This design was run with modified .lib files in place of the original ASAP7 PDK's. Gate delays, capacitances and power were changed (see the excerpt below), so these are not the results of the original ASAP7. The PDK's .lef, .gds and wire RC files are unchanged.

## src/rtl/input_port_pkg.sv

```systemverilog
// Shared constants and types for the button/switch input port register window.
package input_port_pkg;

    typedef logic [1:0] rd_addr_t;

    localparam int DATA_W = 32;

    localparam rd_addr_t ADDR_SW      = 2'd0;
    localparam rd_addr_t ADDR_BTN     = 2'd1;
    localparam rd_addr_t ADDR_BTN_EVT = 2'd2;
    localparam rd_addr_t ADDR_SW_EVT  = 2'd3;

endpackage

```

## src/rtl/debounce_bit.sv

```systemverilog
// One input bit: two-flop synchroniser, stability counter and accepted (stable) level.
module debounce_bit #(
    parameter int DEBOUNCE_CYCLES = 250000
) (
    input  logic i_clk,
    input  logic i_rst,
    input  logic i_raw,
    output logic o_stable
);

    localparam int CNT_W = $clog2(DEBOUNCE_CYCLES);
    localparam logic [CNT_W-1:0] CNT_LAST = CNT_W'(DEBOUNCE_CYCLES - 1);

    logic             r_meta;
    logic             r_sync;
    logic             r_stable;
    logic [CNT_W-1:0] r_cnt;

    // Any return to the accepted level restarts the count, so short glitches never land.
    always_ff @(posedge i_clk or posedge i_rst) begin
        if (i_rst) begin
            r_meta   <= 1'b0;
            r_sync   <= 1'b0;
            r_stable <= 1'b0;
            r_cnt    <= '0;
        end else begin
            r_meta <= i_raw;
            r_sync <= r_meta;
            if (r_sync == r_stable) begin
                r_cnt <= '0;
            end else if (r_cnt == CNT_LAST) begin
                r_stable <= r_sync;
                r_cnt    <= '0;
            end else begin
                r_cnt <= r_cnt + CNT_W'(1);
            end
        end
    end

    assign o_stable = r_stable;

endmodule

```

## src/rtl/button_switch_input_port.sv

```systemverilog
// Debounced switch/button input port with a 4-word read-only window and sticky button events.
// Define INPUT_PORT_SW_EVENT_EN to add sticky switch-change events at word 3 (also drives irq).
module button_switch_input_port
    import input_port_pkg::*;
#(
    parameter int NUM_SW          = 16,
    parameter int NUM_BTN         = 5,
    parameter int DEBOUNCE_CYCLES = 250000
) (
    input  logic              clk,
    input  logic              reset,
    input  logic [NUM_SW-1:0]  sw_raw,
    input  logic [NUM_BTN-1:0] btn_raw,
    input  logic              rd_en,
    input  rd_addr_t          rd_addr,
    output logic [DATA_W-1:0] rd_data,
    output logic              irq
);

    logic [NUM_SW-1:0]  w_sw_stable;
    logic [NUM_BTN-1:0] w_btn_stable;
    logic [NUM_BTN-1:0] r_btn_stable_d;
    logic [NUM_BTN-1:0] w_btn_rise;
    logic [NUM_BTN-1:0] w_btn_clr;
    logic [NUM_BTN-1:0] r_btn_evt;
    logic [NUM_SW-1:0]  w_sw_evt_word;
    logic               w_sw_evt_any;
    logic [DATA_W-1:0]  w_rd_word;
    logic [DATA_W-1:0]  r_rd_data;
    logic               r_irq;

    for (genvar g = 0; g < NUM_SW; g++) begin : g_sw
        debounce_bit #(.DEBOUNCE_CYCLES(DEBOUNCE_CYCLES)) u_db (
            .i_clk    (clk),
            .i_rst    (reset),
            .i_raw    (sw_raw[g]),
            .o_stable (w_sw_stable[g])
        );
    end

    for (genvar g = 0; g < NUM_BTN; g++) begin : g_btn
        debounce_bit #(.DEBOUNCE_CYCLES(DEBOUNCE_CYCLES)) u_db (
            .i_clk    (clk),
            .i_rst    (reset),
            .i_raw    (btn_raw[g]),
            .o_stable (w_btn_stable[g])
        );
    end

    assign w_btn_rise = w_btn_stable & ~r_btn_stable_d;
    assign w_btn_clr  = (rd_en && rd_addr == ADDR_BTN_EVT) ? r_btn_evt : '0;

    // Clear only what this read returns; a rise in the same cycle re-sets the bit.
    always_ff @(posedge clk or posedge reset) begin
        if (reset) begin
            r_btn_stable_d <= '0;
            r_btn_evt      <= '0;
        end else begin
            r_btn_stable_d <= w_btn_stable;
            r_btn_evt      <= (r_btn_evt & ~w_btn_clr) | w_btn_rise;
        end
    end

`ifdef INPUT_PORT_SW_EVENT_EN
    logic [NUM_SW-1:0] r_sw_stable_d;
    logic [NUM_SW-1:0] r_sw_evt;
    logic [NUM_SW-1:0] w_sw_change;
    logic [NUM_SW-1:0] w_sw_clr;

    assign w_sw_change = w_sw_stable ^ r_sw_stable_d;
    assign w_sw_clr    = (rd_en && rd_addr == ADDR_SW_EVT) ? r_sw_evt : '0;

    always_ff @(posedge clk or posedge reset) begin
        if (reset) begin
            r_sw_stable_d <= '0;
            r_sw_evt      <= '0;
        end else begin
            r_sw_stable_d <= w_sw_stable;
            r_sw_evt      <= (r_sw_evt & ~w_sw_clr) | w_sw_change;
        end
    end

    assign w_sw_evt_word = r_sw_evt;
    assign w_sw_evt_any  = |r_sw_evt;
`else
    assign w_sw_evt_word = '0;
    assign w_sw_evt_any  = 1'b0;
`endif

    always_comb begin
        w_rd_word = '0;
        case (rd_addr)
            ADDR_SW:      w_rd_word[NUM_SW-1:0]  = w_sw_stable;
            ADDR_BTN:     w_rd_word[NUM_BTN-1:0] = w_btn_stable;
            ADDR_BTN_EVT: w_rd_word[NUM_BTN-1:0] = r_btn_evt;
            ADDR_SW_EVT:  w_rd_word[NUM_SW-1:0]  = w_sw_evt_word;
            default:      w_rd_word = '0;
        endcase
    end

    always_ff @(posedge clk or posedge reset) begin
        if (reset) begin
            r_rd_data <= '0;
            r_irq     <= 1'b0;
        end else begin
            if (rd_en) begin
                r_rd_data <= w_rd_word;
            end
            r_irq <= (|r_btn_evt) | w_sw_evt_any;
        end
    end

    assign rd_data = r_rd_data;
    assign irq     = r_irq;

endmodule

```

## config.mk

```make
export PLATFORM = asap7
export DESIGN_NAME = button_switch_input_port
export DESIGN_NICKNAME = d
export VERILOG_FILES = /design/src/rtl/input_port_pkg.sv /design/src/rtl/debounce_bit.sv /design/src/rtl/button_switch_input_port.sv
export SDC_FILE = /design/constraint.sdc
export NUM_CORES = 1
export LEC_CHECK = 0
export ABC_AREA = 1
export BUFFER_PORTS_ARGS = -buffer_cell BUFx2_ASAP7_75t_R
export CAP_MARGIN = 5
export CORE_MARGIN = 1
export CORE_UTILIZATION = 49
export CORNER = TC
export CTS_CLUSTER_DIAMETER = 30
export DETAILED_ROUTE_END_ITERATION = 10
export PLACE_DENSITY = 0.72
export RECOVER_POWER = 50
export SYNTH_ARGS = -nofsm -noshare
export SYNTH_HDL_FRONTEND = slang
export SYNTH_SLANG_ARGS = --single-unit
export TC_NLDM_LIB_FILES = /design/modified/asap7sc7p5t_AO_RVT_TT_nldm_211120.lib /design/modified/asap7sc7p5t_INVBUF_RVT_TT_nldm_220122.lib /design/modified/asap7sc7p5t_OA_RVT_TT_nldm_211120.lib /design/modified/asap7sc7p5t_SIMPLE_RVT_TT_nldm_211120.lib /design/modified/asap7sc7p5t_SEQ_RVT_TT_nldm_220123.lib
```

## constraint.sdc

```tcl
# times in ps, capacitances in fF
create_clock -name clk -period 2060 [get_ports clk]
set_clock_uncertainty 15 [all_clocks]
set_input_delay 206 -clock clk [delete_from_list [all_inputs] [get_ports clk]]
set_output_delay 206 -clock clk [all_outputs]
set_load 2 [all_outputs]
```

## asap7_excerpts/config.mk

```make
# From asap7/config.mk (excerpt)
# The design's config.mk overrides what is set with ?=.
export DONT_USE_CELLS          = *x1p*_ASAP7* *xp*_ASAP7*
export DONT_USE_CELLS          += SDF* ICG*
export IO_PLACER_H             ?= M4
export IO_PLACER_V             ?= M5
export PLACE_DENSITY ?= 0.60
export MIN_ROUTING_LAYER       ?= M2
export MIN_CLK_ROUTING_LAYER   ?= M4
export MAX_ROUTING_LAYER       ?= M7
```

## asap7_excerpts/tech.lef

```lef
# From asap7/lef/asap7_tech_1x_201209.lef (excerpt)
LAYER M2
  TYPE ROUTING ;
  DIRECTION HORIZONTAL ;
  WIDTH 0.018 ;
  PITCH 0.045 0.036 ;
END M2
LAYER M3
  TYPE ROUTING ;
  DIRECTION VERTICAL ;
  PITCH 0.036 ;
  WIDTH 0.018 ;
END M3
LAYER M4
  TYPE ROUTING ;
  DIRECTION HORIZONTAL ;
  PITCH 0.048 ;
  WIDTH 0.024 ;
END M4
LAYER M5
  TYPE ROUTING ;
  DIRECTION VERTICAL ;
  PITCH 0.048 ;
  WIDTH 0.024 ;
END M5
LAYER M6
  TYPE ROUTING ;
  DIRECTION HORIZONTAL ;
  PITCH 0.064 ;
  WIDTH 0.032 ;
END M6
LAYER M7
  TYPE ROUTING ;
  DIRECTION VERTICAL ;
  PITCH 0.064 ;
  WIDTH 0.032 ;
  TYPE ROUTING ;
  DIRECTION VERTICAL ;
END M7
# From asap7/lef/asap7sc7p5t_28_R_1x_220121a.lef (excerpt)
SITE asap7sc7p5t
  CLASS CORE ;
  SIZE 0.054 BY 0.270 ;
END asap7sc7p5t
```

## asap7_excerpts/setRC.tcl

```tcl
# From asap7/setRC.tcl (excerpt)
# Resistance in kohm and capacitance in fF, per um of wire. Final timing uses extracted values instead.
set_layer_rc -layer M2 -resistance 4.62311E-02 -capacitance 1.84542E-01
set_layer_rc -layer M3 -resistance 3.63251E-02 -capacitance 1.53955E-01
set_layer_rc -layer M4 -resistance 2.03083E-02 -capacitance 1.89434E-01
set_layer_rc -layer M5 -resistance 1.93005E-02 -capacitance 1.71593E-01
set_layer_rc -layer M6 -resistance 1.18619E-02 -capacitance 1.76146E-01
set_layer_rc -layer M7 -resistance 1.25311E-02 -capacitance 1.47030E-01
set_wire_rc -signal -resistance 3.23151E-02 -capacitance 1.73323E-01
set_wire_rc -clock -resistance 5.13971E-02 -capacitance 1.44549E-01
```

## asap7_excerpts/modified/cells.lib

```liberty
/* modified .lib: these are not the original PDK's values */
/* An excerpt, not the whole library; the values are the modified ones that the flow read. Cells:
   for some kinds of gate, the type with the most total area after synthesis (run 1). Some cells of
   the worst setup path after synthesis (run 1) are included. Some of that path's arcs have their
   delay table, with only the index points near the path's slews and loads. Of an arc's conditions,
   only those that set its delay on the path are kept. Further tables are examples, with their first
   few index points only. All files have the units and conditions of the first. Everything else is
   left out. */
/* /design/modified/asap7sc7p5t_AO_RVT_TT_nldm_211120.lib (modified) */
library (asap7sc7p5t_AO_RVT_TT_nldm_211120) {
  delay_model : table_lookup;
  capacitive_load_unit (1,ff);
  leakage_power_unit : "1pW";
  time_unit : "1ps";
  voltage_unit : "1V";
  nom_voltage : 0.7;
  lu_table_template (delay_template_7x7_x1) {
    variable_1 : input_net_transition;
    variable_2 : total_output_net_capacitance;
  }
  power_lut_template (power_template_7x7_x1) {
    variable_1 : input_transition_time;
    variable_2 : total_output_net_capacitance;
  }
  cell (AO32x1_ASAP7_75t_R) {
    area : 0.11664;
    pin (Y) {
      direction : output;
      function : "(A1 * A2 * A3) + (B1 * B2)";
      timing () {
        related_pin : "A2";
        timing_sense : positive_unate;
        timing_type : combinational;
        when : "(A1 * A3 * B1 * !B2)";
        cell_rise (delay_template_7x7_x1) {
          index_1 ("10, 20, 40");
          index_2 ("0.72, 1.44");
          values ( \
            "18.3118, 21.2076", \
            "20.1564, 23.0488", \
            "23.3548, 26.3052" \
          );
        }
      }
    }
    pin (A1) {
      direction : input;
      capacitance : 0.552639;
    }
    pin (A2) {
      direction : input;
      capacitance : 0.458559;
    }
    pin (A3) {
      direction : input;
      capacitance : 0.51186;
    }
    pin (B1) {
      direction : input;
      capacitance : 0.487356;
    }
    pin (B2) {
      direction : input;
      capacitance : 0.441246;
    }
  }
  cell (AOI21x1_ASAP7_75t_R) {
    area : 0.11664;
    leakage_power () {
      value : 355.485;
    }
    pin (Y) {
      direction : output;
      function : "(!A1 * !B) + (!A2 * !B)";
      internal_power () {
        related_pin : "B";
        when : "(!A1 * !A2)";
        rise_power (power_template_7x7_x1) {
          index_1 ("5, 10");
          index_2 ("0.36, 0.72, 1.44");
          values ( \
            "0.167414, 0.170019, 0.173197", \
            "0.163622, 0.166862, 0.169793" \
          );
        }
      }
    }
    pin (A1) {
      direction : input;
      capacitance : 1.22377;
    }
    pin (A2) {
      direction : input;
      capacitance : 1.05962;
    }
    pin (B) {
      direction : input;
      capacitance : 1.24781;
    }
  }
}
/* /design/modified/asap7sc7p5t_INVBUF_RVT_TT_nldm_220122.lib (modified) */
library (asap7sc7p5t_INVBUF_RVT_TT_nldm_211120) {
  lu_table_template (delay_template_7x7_x1) {
    variable_1 : input_net_transition;
    variable_2 : total_output_net_capacitance;
  }
  cell (BUFx2_ASAP7_75t_R) {
    area : 0.0729;
    leakage_power () {
      value : 398.364;
    }
    pin (Y) {
      direction : output;
      function : "A";
      timing () {
        related_pin : "A";
        timing_sense : positive_unate;
        timing_type : combinational;
        cell_rise (delay_template_7x7_x1) {
          index_1 ("5, 10");
          index_2 ("2.88, 5.76, 11.52");
          values ( \
            "20.4947, 26.5415, 38.1179", \
            "22.2233, 28.3809, 39.8884" \
          );
        }
        cell_fall (delay_template_7x7_x1) {
          index_1 ("10, 20, 40");
          index_2 ("5.76, 11.52, 23.04");
          values ( \
            "28.4881, 38.1668, 57.0363", \
            "32.0155, 41.7962, 60.6564", \
            "38.7057, 48.4234, 67.1997" \
          );
        }
      }
    }
    pin (A) {
      direction : input;
      capacitance : 0.480851;
    }
  }
  cell (INVx1_ASAP7_75t_R) {
    area : 0.04374;
    leakage_power () {
      value : 121.246;
    }
    pin (Y) {
      direction : output;
      function : "!A";
    }
    pin (A) {
      direction : input;
      capacitance : 0.681921;
    }
  }
  cell (INVx2_ASAP7_75t_R) {
    area : 0.05832;
    pin (Y) {
      direction : output;
      function : "!A";
      timing () {
        related_pin : "A";
        timing_sense : negative_unate;
        timing_type : combinational;
        cell_fall (delay_template_7x7_x1) {
          index_1 ("20, 40");
          index_2 ("2.88, 5.76, 11.52");
          values ( \
            "17.1302, 23.9008, 36.2064", \
            "22.8026, 31.9856, 45.8873" \
          );
        }
      }
    }
    pin (A) {
      direction : input;
      capacitance : 1.31209;
    }
  }
}
/* /design/modified/asap7sc7p5t_OA_RVT_TT_nldm_211120.lib (modified) */
library (asap7sc7p5t_OA_RVT_TT_nldm_211120) {
  lu_table_template (delay_template_7x7_x1) {
    variable_1 : input_net_transition;
    variable_2 : total_output_net_capacitance;
  }
  cell (OA21x2_ASAP7_75t_R) {
    area : 0.10206;
    leakage_power () {
      value : 473.007;
    }
    pin (Y) {
      direction : output;
      function : "(A1 * B) + (A2 * B)";
      timing () {
        related_pin : "A1";
        timing_sense : positive_unate;
        timing_type : combinational;
        cell_rise (delay_template_7x7_x1) {
          index_1 ("5, 10, 20");
          index_2 ("1.44, 2.88, 5.76");
          values ( \
            "26.9247, 31.6323, 39.803", \
            "28.866, 33.5704, 41.7311", \
            "33.0916, 37.7245, 45.8995" \
          );
        }
      }
    }
    pin (A1) {
      direction : input;
      capacitance : 0.687808;
    }
    pin (A2) {
      direction : input;
      capacitance : 0.725265;
    }
    pin (B) {
      direction : input;
      capacitance : 0.710091;
    }
  }
}
/* /design/modified/asap7sc7p5t_SIMPLE_RVT_TT_nldm_211120.lib (modified) */
library (asap7sc7p5t_SIMPLE_RVT_TT_nldm_211120) {
  lu_table_template (delay_template_7x7_x1) {
    variable_1 : input_net_transition;
    variable_2 : total_output_net_capacitance;
  }
  power_lut_template (power_template_7x7_x1) {
    variable_1 : input_transition_time;
    variable_2 : total_output_net_capacitance;
  }
  cell (AND3x1_ASAP7_75t_R) {
    area : 0.08748;
    leakage_power () {
      value : 144.087;
    }
    pin (Y) {
      direction : output;
      function : "(A * B * C)";
      timing () {
        related_pin : "A";
        timing_sense : positive_unate;
        timing_type : combinational;
        cell_rise (delay_template_7x7_x1) {
          index_1 ("5, 10, 20");
          index_2 ("0.72, 1.44");
          values ( \
            "27.379, 32.107", \
            "28.9988, 33.7859", \
            "32.5814, 37.2309" \
          );
        }
      }
    }
    pin (A) {
      direction : input;
      capacitance : 0.536677;
    }
    pin (B) {
      direction : input;
      capacitance : 0.503244;
    }
    pin (C) {
      direction : input;
      capacitance : 0.502584;
    }
  }
  cell (NAND2x1_ASAP7_75t_R) {
    area : 0.08748;
    leakage_power () {
      value : 211.666;
    }
    pin (Y) {
      direction : output;
      function : "(!A) + (!B)";
      timing () {
        related_pin : "A";
        timing_sense : negative_unate;
        timing_type : combinational;
        cell_rise (delay_template_7x7_x1) {
          index_1 ("5, 10, 20");
          index_2 ("0.72, 1.44");
          values ( \
            "12.3487, 15.8761", \
            "14.3901, 18.0333", \
            "18.7433, 22.3179" \
          );
        }
      }
    }
    pin (A) {
      direction : input;
      capacitance : 1.01989;
    }
    pin (B) {
      direction : input;
      capacitance : 1.02004;
    }
  }
  cell (NOR2x1_ASAP7_75t_R) {
    area : 0.08748;
    leakage_power () {
      value : 226.493;
    }
    pin (Y) {
      direction : output;
      function : "(!A * !B)";
      timing () {
        related_pin : "B";
        timing_sense : negative_unate;
        timing_type : combinational;
        cell_rise (delay_template_7x7_x1) {
          index_1 ("20, 40");
          index_2 ("0.72, 1.44");
          values ( \
            "11.1729, 14.4009", \
            "14.2648, 18.5766" \
          );
        }
      }
      internal_power () {
        related_pin : "B";
        rise_power (power_template_7x7_x1) {
          index_1 ("5, 10");
          index_2 ("0.72, 1.44");
          values ( \
            "0.250889, 0.255806", \
            "0.242935, 0.250501" \
          );
        }
      }
    }
    pin (A) {
      direction : input;
      capacitance : 1.04141;
    }
    pin (B) {
      direction : input;
      capacitance : 1.05787;
    }
  }
  cell (OR4x1_ASAP7_75t_R) {
    area : 0.10206;
    leakage_power () {
      value : 139.458;
    }
    pin (Y) {
      direction : output;
      function : "(A) + (B) + (C) + (D)";
      timing () {
        related_pin : "A";
        timing_sense : positive_unate;
        timing_type : combinational;
        cell_rise (delay_template_7x7_x1) {
          index_1 ("5, 10, 20");
          index_2 ("0.72, 1.44");
          values ( \
            "11.8769, 14.5747", \
            "13.3684, 16.0535", \
            "15.9335, 18.6202" \
          );
        }
      }
    }
    pin (A) {
      direction : input;
      capacitance : 0.661754;
    }
    pin (B) {
      direction : input;
      capacitance : 0.612559;
    }
    pin (C) {
      direction : input;
      capacitance : 0.608032;
    }
    pin (D) {
      direction : input;
      capacitance : 0.629628;
    }
  }
  cell (TIEHIx1_ASAP7_75t_R) {
    area : 0.04374;
    leakage_power () {
      value : 2.08686;
    }
    pin (H) {
      direction : output;
      function : "1";
    }
  }
  cell (XNOR2x2_ASAP7_75t_R) {
    area : 0.16038;
    leakage_power () {
      value : 319.325;
    }
    pin (Y) {
      direction : output;
      function : "(A * B) + (!A * !B)";
      timing () {
        related_pin : "A";
        timing_sense : positive_unate;
        timing_type : combinational;
        when : "B";
        cell_rise (delay_template_7x7_x1) {
          index_1 ("5, 10, 20");
          index_2 ("1.44, 2.88, 5.76");
          values ( \
            "24.5785, 28.7265, 35.8499", \
            "25.8744, 30.0219, 37.1467", \
            "28.3977, 32.5314, 39.6297" \
          );
        }
      }
    }
    pin (A) {
      direction : input;
      capacitance : 1.0991;
    }
    pin (B) {
      direction : input;
      capacitance : 1.06259;
    }
  }
}
/* /design/modified/asap7sc7p5t_SEQ_RVT_TT_nldm_220123.lib (modified) */
library (asap7sc7p5t_SEQ_RVT_TT_nldm_220123) {
  lu_table_template (delay_template_7x7) {
    variable_1 : input_net_transition;
    variable_2 : total_output_net_capacitance;
  }
  power_lut_template (passive_power_template_7x1) {
    variable_1 : input_transition_time;
  }
  cell (DFFASRHQNx1_ASAP7_75t_R) {
    area : 0.37908;
    leakage_power () {
      value : 539.598;
    }
    pin (QN) {
      direction : output;
      function : "IQN";
      timing () {
        related_pin : "CLK";
        timing_sense : non_unate;
        timing_type : rising_edge;
        cell_rise (delay_template_7x7) {
          index_1 ("5, 10");
          index_2 ("0.72, 1.44");
          values ( \
            "68.2104, 75.1086", \
            "70.5042, 77.4001" \
          );
        }
      }
    }
    pin (CLK) {
      direction : input;
      capacitance : 0.370319;
      internal_power () {
        when : "(!D * !RESETN * !SETN * !QN)";
        rise_power (passive_power_template_7x1) {
          index_1 ("5, 10");
          values ( \
            "0.331097, 0.327494" \
          );
        }
      }
    }
    pin (D) {
      direction : input;
      capacitance : 0.449343;
    }
    pin (RESETN) {
      direction : input;
      capacitance : 0.591832;
    }
    pin (SETN) {
      direction : input;
      capacitance : 0.86356;
    }
    ff (IQN,IQNN) {
      clear : "!SETN";
      clocked_on : "CLK";
      next_state : "!D";
      preset : "!RESETN";
    }
  }
}
```

(results with the modified .lib)
# Cells and area after synthesis (run 1), for the excerpt's cell types
# synth_cell_usage
cell_type	n	area_um2
DFFASRHQNx1	468	177.409
NOR2x1	350	30.618
AOI21x1	197	22.978
NAND2x1	235	20.558
INVx1	409	17.890
OR4x1	103	10.512
AND3x1	118	10.323
OA21x2	35	3.572
BUFx2	48	3.499
XNOR2x2	21	3.368
AO32x1	11	1.283
INVx2	22	1.283
TIEHIx1	1	0.044
types not in the excerpt (28)	676	81.429
total	2694	384.766

# Worst setup path after synthesis (run 1), arc by arc
# Ideal clock, no wire load.
# synth_path_start
kind	input-to-reg
port_arrival_ps	206.0
# synth_path_arcs
cell_type	pins	edge_in_out	input_slew_ps	load_cap_fF	cell_delay_ps	t_out_ps
BUFx2	A -> Y	rise -> rise	0.0	5.04	23.2	229.2
INVx2	A -> Y	rise -> fall	25.9	5.99	26.8	256.0
BUFx2	A -> Y	fall -> fall	32.7	9.99	43.4	299.4
NOR2x1	B -> Y	fall -> rise	37.7	0.46	12.4	311.8
AO32x1	A2 -> Y	rise -> rise	14.8	0.45	18.1	329.9
# synth_capture
arrival_ps	329.9
required_ps	2019.8
setup_slack_ps	1689.9

(results with the modified .lib)
==> flow_summary.toml, run 1 <==
[timing]
rsz0062_at_grt = "no"
timing.setup.tns_ps = 0
max_freq_mhz = 1110
post-route-min-period_ps = 902
finalHoldViolCount = 0
hold_ws_ps = 42.6
slew_headroom_pct = -106
setup_violations = 0
final_max_slew_viol_count = 249
worstMarginPinSlew_ps = 659
min_period_over_period_pct = 43.8

[placement]
port_buffers = 42
place.gp.congestion = 0.545
dpl_cell_area_um2 = 412
dpl.cell_count = 3414
hpwl_mm = 4.57

[layout]
diodes = 0
area_delta_synth_final_pct = 9.67
drive_gt1_share_pct = 10.8
fillerInstances = 3881
layout.nets = 3212
design_area_um2 = 422
stdcell_count = 3466

[setup_path]
cp-start-kind = "input port"
regToRegSetupSlack_ps = 1689
cp.arrival_ps = 1010
reg2regPathDepth = 7
critPathCaptureType = "async pin"
cp_max_fo = 149
cp.required_ps = 2168
r2r_end = "g_btn[4].u_db.r_cnt[8]"
rr_startpoint = "g_btn[4].u_db.r_cnt[4]"
crit_type = "input port to async pin"

[clock_network]
clk_pin_slew_ps = 16
clock-sinks = 468
clock_latency_ps = 97
cts_tree = "built"
cts_max_path_buffers = 3
cts_buffers = 28
ctsHoldBuffers = 0
cts_root_buffer = "BUFx8"
cts_resized = 0
h-tree-depth = 1
postCtsSetupBuffers = 0

[yosys]
synth.most_common_cell = "DFFASRHQNx1"
yosysSeqAreaShare_pct = 46.1
synth_cells = 2694
ys_ff_latch = 468
postSynth.asyncResetShare_pct = 100
mappedNetlistArea_um2 = 385
yosys-top-cells-count = "DFFASRHQNx1 (468), INVx1 (409), NOR2x1 (350)"
syn_avg_cell_area_um2 = 0.143
ys_top_cells_by_area = "DFFASRHQNx1 (46%), NOR2x1 (8.0%), AOI21x1 (6.0%)"
yosysTopAreaCell = "DFFASRHQNx1"
ys_warn_count = 1
synth_ff_type = "DFFASRHQNx1"
synth_cell_types = 41
synth_top_area_share_pct = 46.1

[routing]
wire_per_inst_um = 1.78
wl_m2_mm = 2.32
vias = 23808
drt_iter0_drc = 519
routed_wl_mm = 6.16
dr_wl_m4_um = 435
wl_m3_mm = 3.31
firstDrtPassIters = 4
antenna_left = 0
via_per_inst = 6.87
drc_errors = 0

[run]
drv_cap = 2

[outcome]
status = "complete, but fails checks"
violations = "max-capacitance violations, max-slew violations"

[floorplanning]
die_height_um = 30.0
die_w_um = 30.0
io_pins = 59
rows = 103
fp.coreArea_um2 = 778
die-area_um2 = 901
start_util_pct = 49.5

[worst_hold_path]
hp-start = "g_sw[13].u_db.r_meta"
min_delay_worst_endpoint = "g_sw[13].u_db.r_sync"
worstHoldPathCells = 1
min_path_type = "flop to flop"

[power]
vdd_ir_drop_max_uv = 752
finalPower_w = 0.000460
pwr_density_cell_nw_per_um2 = 1090
p_leak_nw = 590

[global_route]
grt_pass1_vias = 22848
grt.total_usage_pct = 8.22
overflow = 0
grt_max_degree = 150
grt_pass1_wl_mm = 10.4
layout make-up:
type | instances | area [um2] | share of cell area (%)
tie | 484 | 21.2 | 5.02
multi-input combinational | 1715 | 180 | 42.6
inverter | 443 | 19.7 | 4.66
clock inverter | 8 | 0.627 | 0.149
clock buffer | 44 | 12.5 | 2.95
tap | 258 | 7.52 | 1.78
sequential | 468 | 177 | 42.0
timing repair buffer | 46 | 3.46 | 0.819
worst max-delay path, cell delays in order:
cell and delay (ps):
BUFx2 15, INVx1 260, BUFx2 273, BUFx6f 102
BUFx3 101
per-stage QoR:
step                setup WS [ps]  util (%)
floorplan                     479         -
global placement             1454      52.9
detailed placement           1452      52.9
CTS                          1545      54.6
global route                 1079      54.2
finish                       1158      54.2
worst max-delay path by stage:
stage | to | startpoint | depth (start not counted)
2_1_floorplan | g_btn[0].u_db.o_stable | reset | 1
3_3_place_gp | g_btn[4].u_db.r_cnt[11] | reset | 5
3_5_place_dp | g_btn[4].u_db.r_cnt[12] | reset | 5
4_1_cts | g_btn[4].u_db.r_cnt[12] | reset | 5
5_1_grt | g_btn[4].u_db.r_cnt[7] | reset | 5
6_report | g_btn[4].u_db.r_cnt[7] | reset | 5
flip-flops by register name, summed over array words and instances (netlist names):
register             flops
g_sw.u_db.o_stable      16
g_btn.u_db.o_stable      5
r_btn_stable_d           5
g_sw.u_db.r_cnt        288
r_btn_evt                5
g_btn.u_db.r_sync        5
g_btn.u_db.r_meta        5
g_sw.u_db.r_meta        16
rd_data                 16
irq                      1
g_btn.u_db.r_cnt        90
g_sw.u_db.r_sync        16
where the power goes:
part / switching (W) / internal, W / total [W]
clock network: 0.0000838 / 0.000146 / 0.000230
logic: 0.0000202 / 0.00000645 / 0.0000270
registers: 0.00000446 / 0.000199 / 0.000204
cell families (layout without fill, tap and decap cells):
logic type / after synthesis / count (layout) / share of synthesized area, %
compound gates: 505 / 505 / 15.1
flops: 468 / 468 / 46.1
other cells: 2 / 484 / 0.0227
xor+xnor: 43 / 43 / 1.80
simple gates: 1167 / 1167 / 30.3
buf+inv: 509 / 541 / 6.59
layer usage:
layer	global-route usage, %	vias up	share of wire (%)
M2	19.2	13578	38
M7	0	-	0
M5	1.05	0	1.4
M6	0	0	0
M4	1.18	89	7.1
M1	-	9226	-
M3	18.4	915	54
placed cells by master, fill, tap and decap left out, types with 4 or more instances in the layout:
cell and instances:
DFFASRHQNx1 468, TIEHIx1 468, INVx1 429, NOR2x1 362, NAND2x1 251, AOI21x1 197, AO21x1 165, AND3x1 118
OR4x1 104, NOR3x1 85, OR3x1 78, AND2x2 75, BUFx2 45, AOI211x1 42, OA21x2 35, BUFx16f 26
NOR2x2 25, NAND3x1 25, OAI21x1 23, XNOR2x2 21, XOR2x2 21, OR2x2 19, AO31x2 17, TIELOx1 16
INVx2 12, AO32x1 11, AO22x1 11, NAND2x2 11, AND4x1 8, BUFx8 8, INVx3 6, OA22x2 4
BUFx24 4, BUFx10 4
Note: power is estimated with default switching activity, not from simulation.
==> run 2: changes to the inputs <==
clock period = 880 ps   (was 2060 ps; I/O delays follow)
(results with the modified .lib)
==> flow_summary.toml, run 2 (synthesis results as in run 1) <==
[outcome]
status = "complete, but fails checks"
violations = "max-capacitance violations, max-slew violations"

[power]
finalPower_w = 0.00102
p_leak_nw = 599
comb_power_share_pct = 6.6
power_frac_clock_pct = 46.9
switching_share_pct = 24.5
power.internal_w = 0.000773
p_seq_share_pct = 46.5
p_switching_w = 0.000251
pwr_density_cell_nw_per_um2 = 2400
vdd_ir_drop_max_uv = 2120

[layout]
fillerInstances = 3875
area_delta_synth_final_pct = 10.9
drive_gt1_share_pct = 13.7
final_cell_mix = "DFFASRHQNx1 (468), TIEHIx1 (468), INVx1 (409)"
post-route-util_pct = 54.8
largest_reg_flops = 288
largestRegisters = "g_sw.u_db.r_cnt: 288 flops, g_btn.u_db.r_cnt: 90 flops"
max_flop_register = "g_sw.u_db.r_cnt"
diodes = 0
layout.nets = 3264

[placement]
post-place-ws_ps = 544
hpwl_mm = 4.56
place.gp.congestion = 0.571
port_buffers = 42

[setup_path]
path_common_cell = "BUFx2"
critPathBufInv = 4
cp_slowest_stage_delay_ps = 232
crit_type = "input port to async pin"
cp_top_family = "buffers and inverters"
crit_chain = "BUFx2 > BUFx2 > INVx8 > BUFx2"
cp_max_fo = 136
cp.arrival_ps = 489
critPathCaptureType = "async pin"
cp_slowest_cell = "BUFx2"
cp.required_ps = 995
cp-start-kind = "input port"

[timing]
finalWorstSetupSlack_ps = 506
hold_ws_ps = 2.79
min_period_over_period_pct = 42.6
slew_headroom_pct = -55.4
setup_violations = 0
timing.setup.tns_ps = 0
finalHoldViolCount = 0
worstMarginPinSlew_ps = 497
rsz0062_at_grt = "no"
post-route-min-period_ps = 374
final_max_slew_viol_count = 388
max_freq_mhz = 2670

[clock_network]
cts_buffers = 27
clk_pin_slew_ps = 15
postCtsSetupBuffers = 0
clock_latency_ps = 97
h-tree-depth = 1
cts_root_buffer = "BUFx8"
cts_max_path_buffers = 3
ctsHoldBuffers = 50
cts_resized = 0
cts_tree = "built"
clock-sinks = 468

[run]
drv_cap = 1

[routing]
via_per_inst = 6.86
routed_wl_mm = 6.17
drt_iter0_drc = 565
drc_errors = 0
vias = 24095
antenna_left = 0
firstDrtPassIters = 4
wire_per_inst_um = 1.76

[global_route]
use_m3_pct = 18.3
use_m4_pct = 1.06
grt_pass1_wl_mm = 10.5
grtUsagem2_pct = 20.0
grt.total_usage_pct = 8.32
grt_max_degree = 137
grt_busiest_layer = "M2"
overflow = 0
grt_pass1_vias = 23116

[floorplanning]
io_pins = 59
start_util_pct = 49.5
die_height_um = 30.0
fp.coreArea_um2 = 778
rows = 103
die-area_um2 = 901
die_w_um = 30.0

[worst_hold_path]
min_path_type = "input port to async pin"
==> run 2: cell count changes in the layout (fill, tap and decap cells not counted), moves of 13 or more <==
cell	previous run	this run
NAND2x1	251	235
INVx1	429	409
BUFx2	45	100
NAND2x2	11	27
INVx2	12	25
==> run 2: worst paths after layout <==
kind / end / cells after the start / slack, ps / startpoint
worst min-delay path: g_sw[15].u_db.r_cnt[0] / 3 / 3 / reset
min in group clk: g_sw[0].u_db.r_meta / 3 / 6 / sw_raw[0]
max in group clk: g_sw[3].u_db.r_cnt[17] / 7 / 546 / g_sw[3].u_db.r_cnt[9]
worst max register to register: g_sw[3].u_db.r_cnt[17] / 7 / 546 / g_sw[3].u_db.r_cnt[9]
worst min register to register: g_sw[1].u_db.r_sync / 1 / 44 / g_sw[1].u_db.r_meta
worst max-delay path: g_btn[1].u_db.r_cnt[9] / 4 / 506 / reset
==> run 2: area by class of cell <==
cell class                 count  area (um2)  share of cell area [%]
tap                          258        7.52                    1.76
timing repair buffer          99        7.22                    1.69
tie                          484        21.2                    4.96
inverter                     443        20.1                    4.72
sequential                   468         177                    41.6
clock inverter                10       0.729                   0.171
clock buffer                  37        10.5                    2.46
multi-input combinational   1715         182                    42.6
==> run 2: power groups by stage <==
stage                     clock network (W)   logic, W  registers [W]
after floorplan                           0  0.0000553       0.000487
after global placement                    0  0.0000624       0.000487
after detailed placement                  0  0.0000630       0.000488
after CTS                          0.000489  0.0000672       0.000477
after global routing               0.000507  0.0000729       0.000477
final                              0.000481  0.0000674       0.000477
==> run 2: per-stage QoR <==
| stage | std cells | area, um2 |
|---|---|---|
| after floorplan | 3176 | 406 |
| after global placement | 3413 | 412 |
| after detailed placement | 3413 | 412 |
| after CTS | 3510 | 427 |
| after global routing | 3514 | 427 |
| final | 3514 | 427 |
==> run 2: per-layer routing <==
| metal | routed length [um] | up-vias | part of all wire [%] |
|---|---|---|---|
| M7 | 0 | - | 0 |
| M6 | 0 | 0 | 0 |
| M5 | 108 | 0 | 1.8 |
| M4 | 371 | 77 | 6.0 |
| M3 | 3300 | 850 | 53 |
| M2 | 2390 | 13844 | 39 |
| M1 | - | 9324 | - |
==> run 2: worst reg2reg max path: cells and delay by family, from the launching register on <==
kind	cells	stage delay, ps
AOI/OAI and AO/OA	2	42
buffers and inverters	1	24
DFF	1	101
and+or+nand+nor	4	126
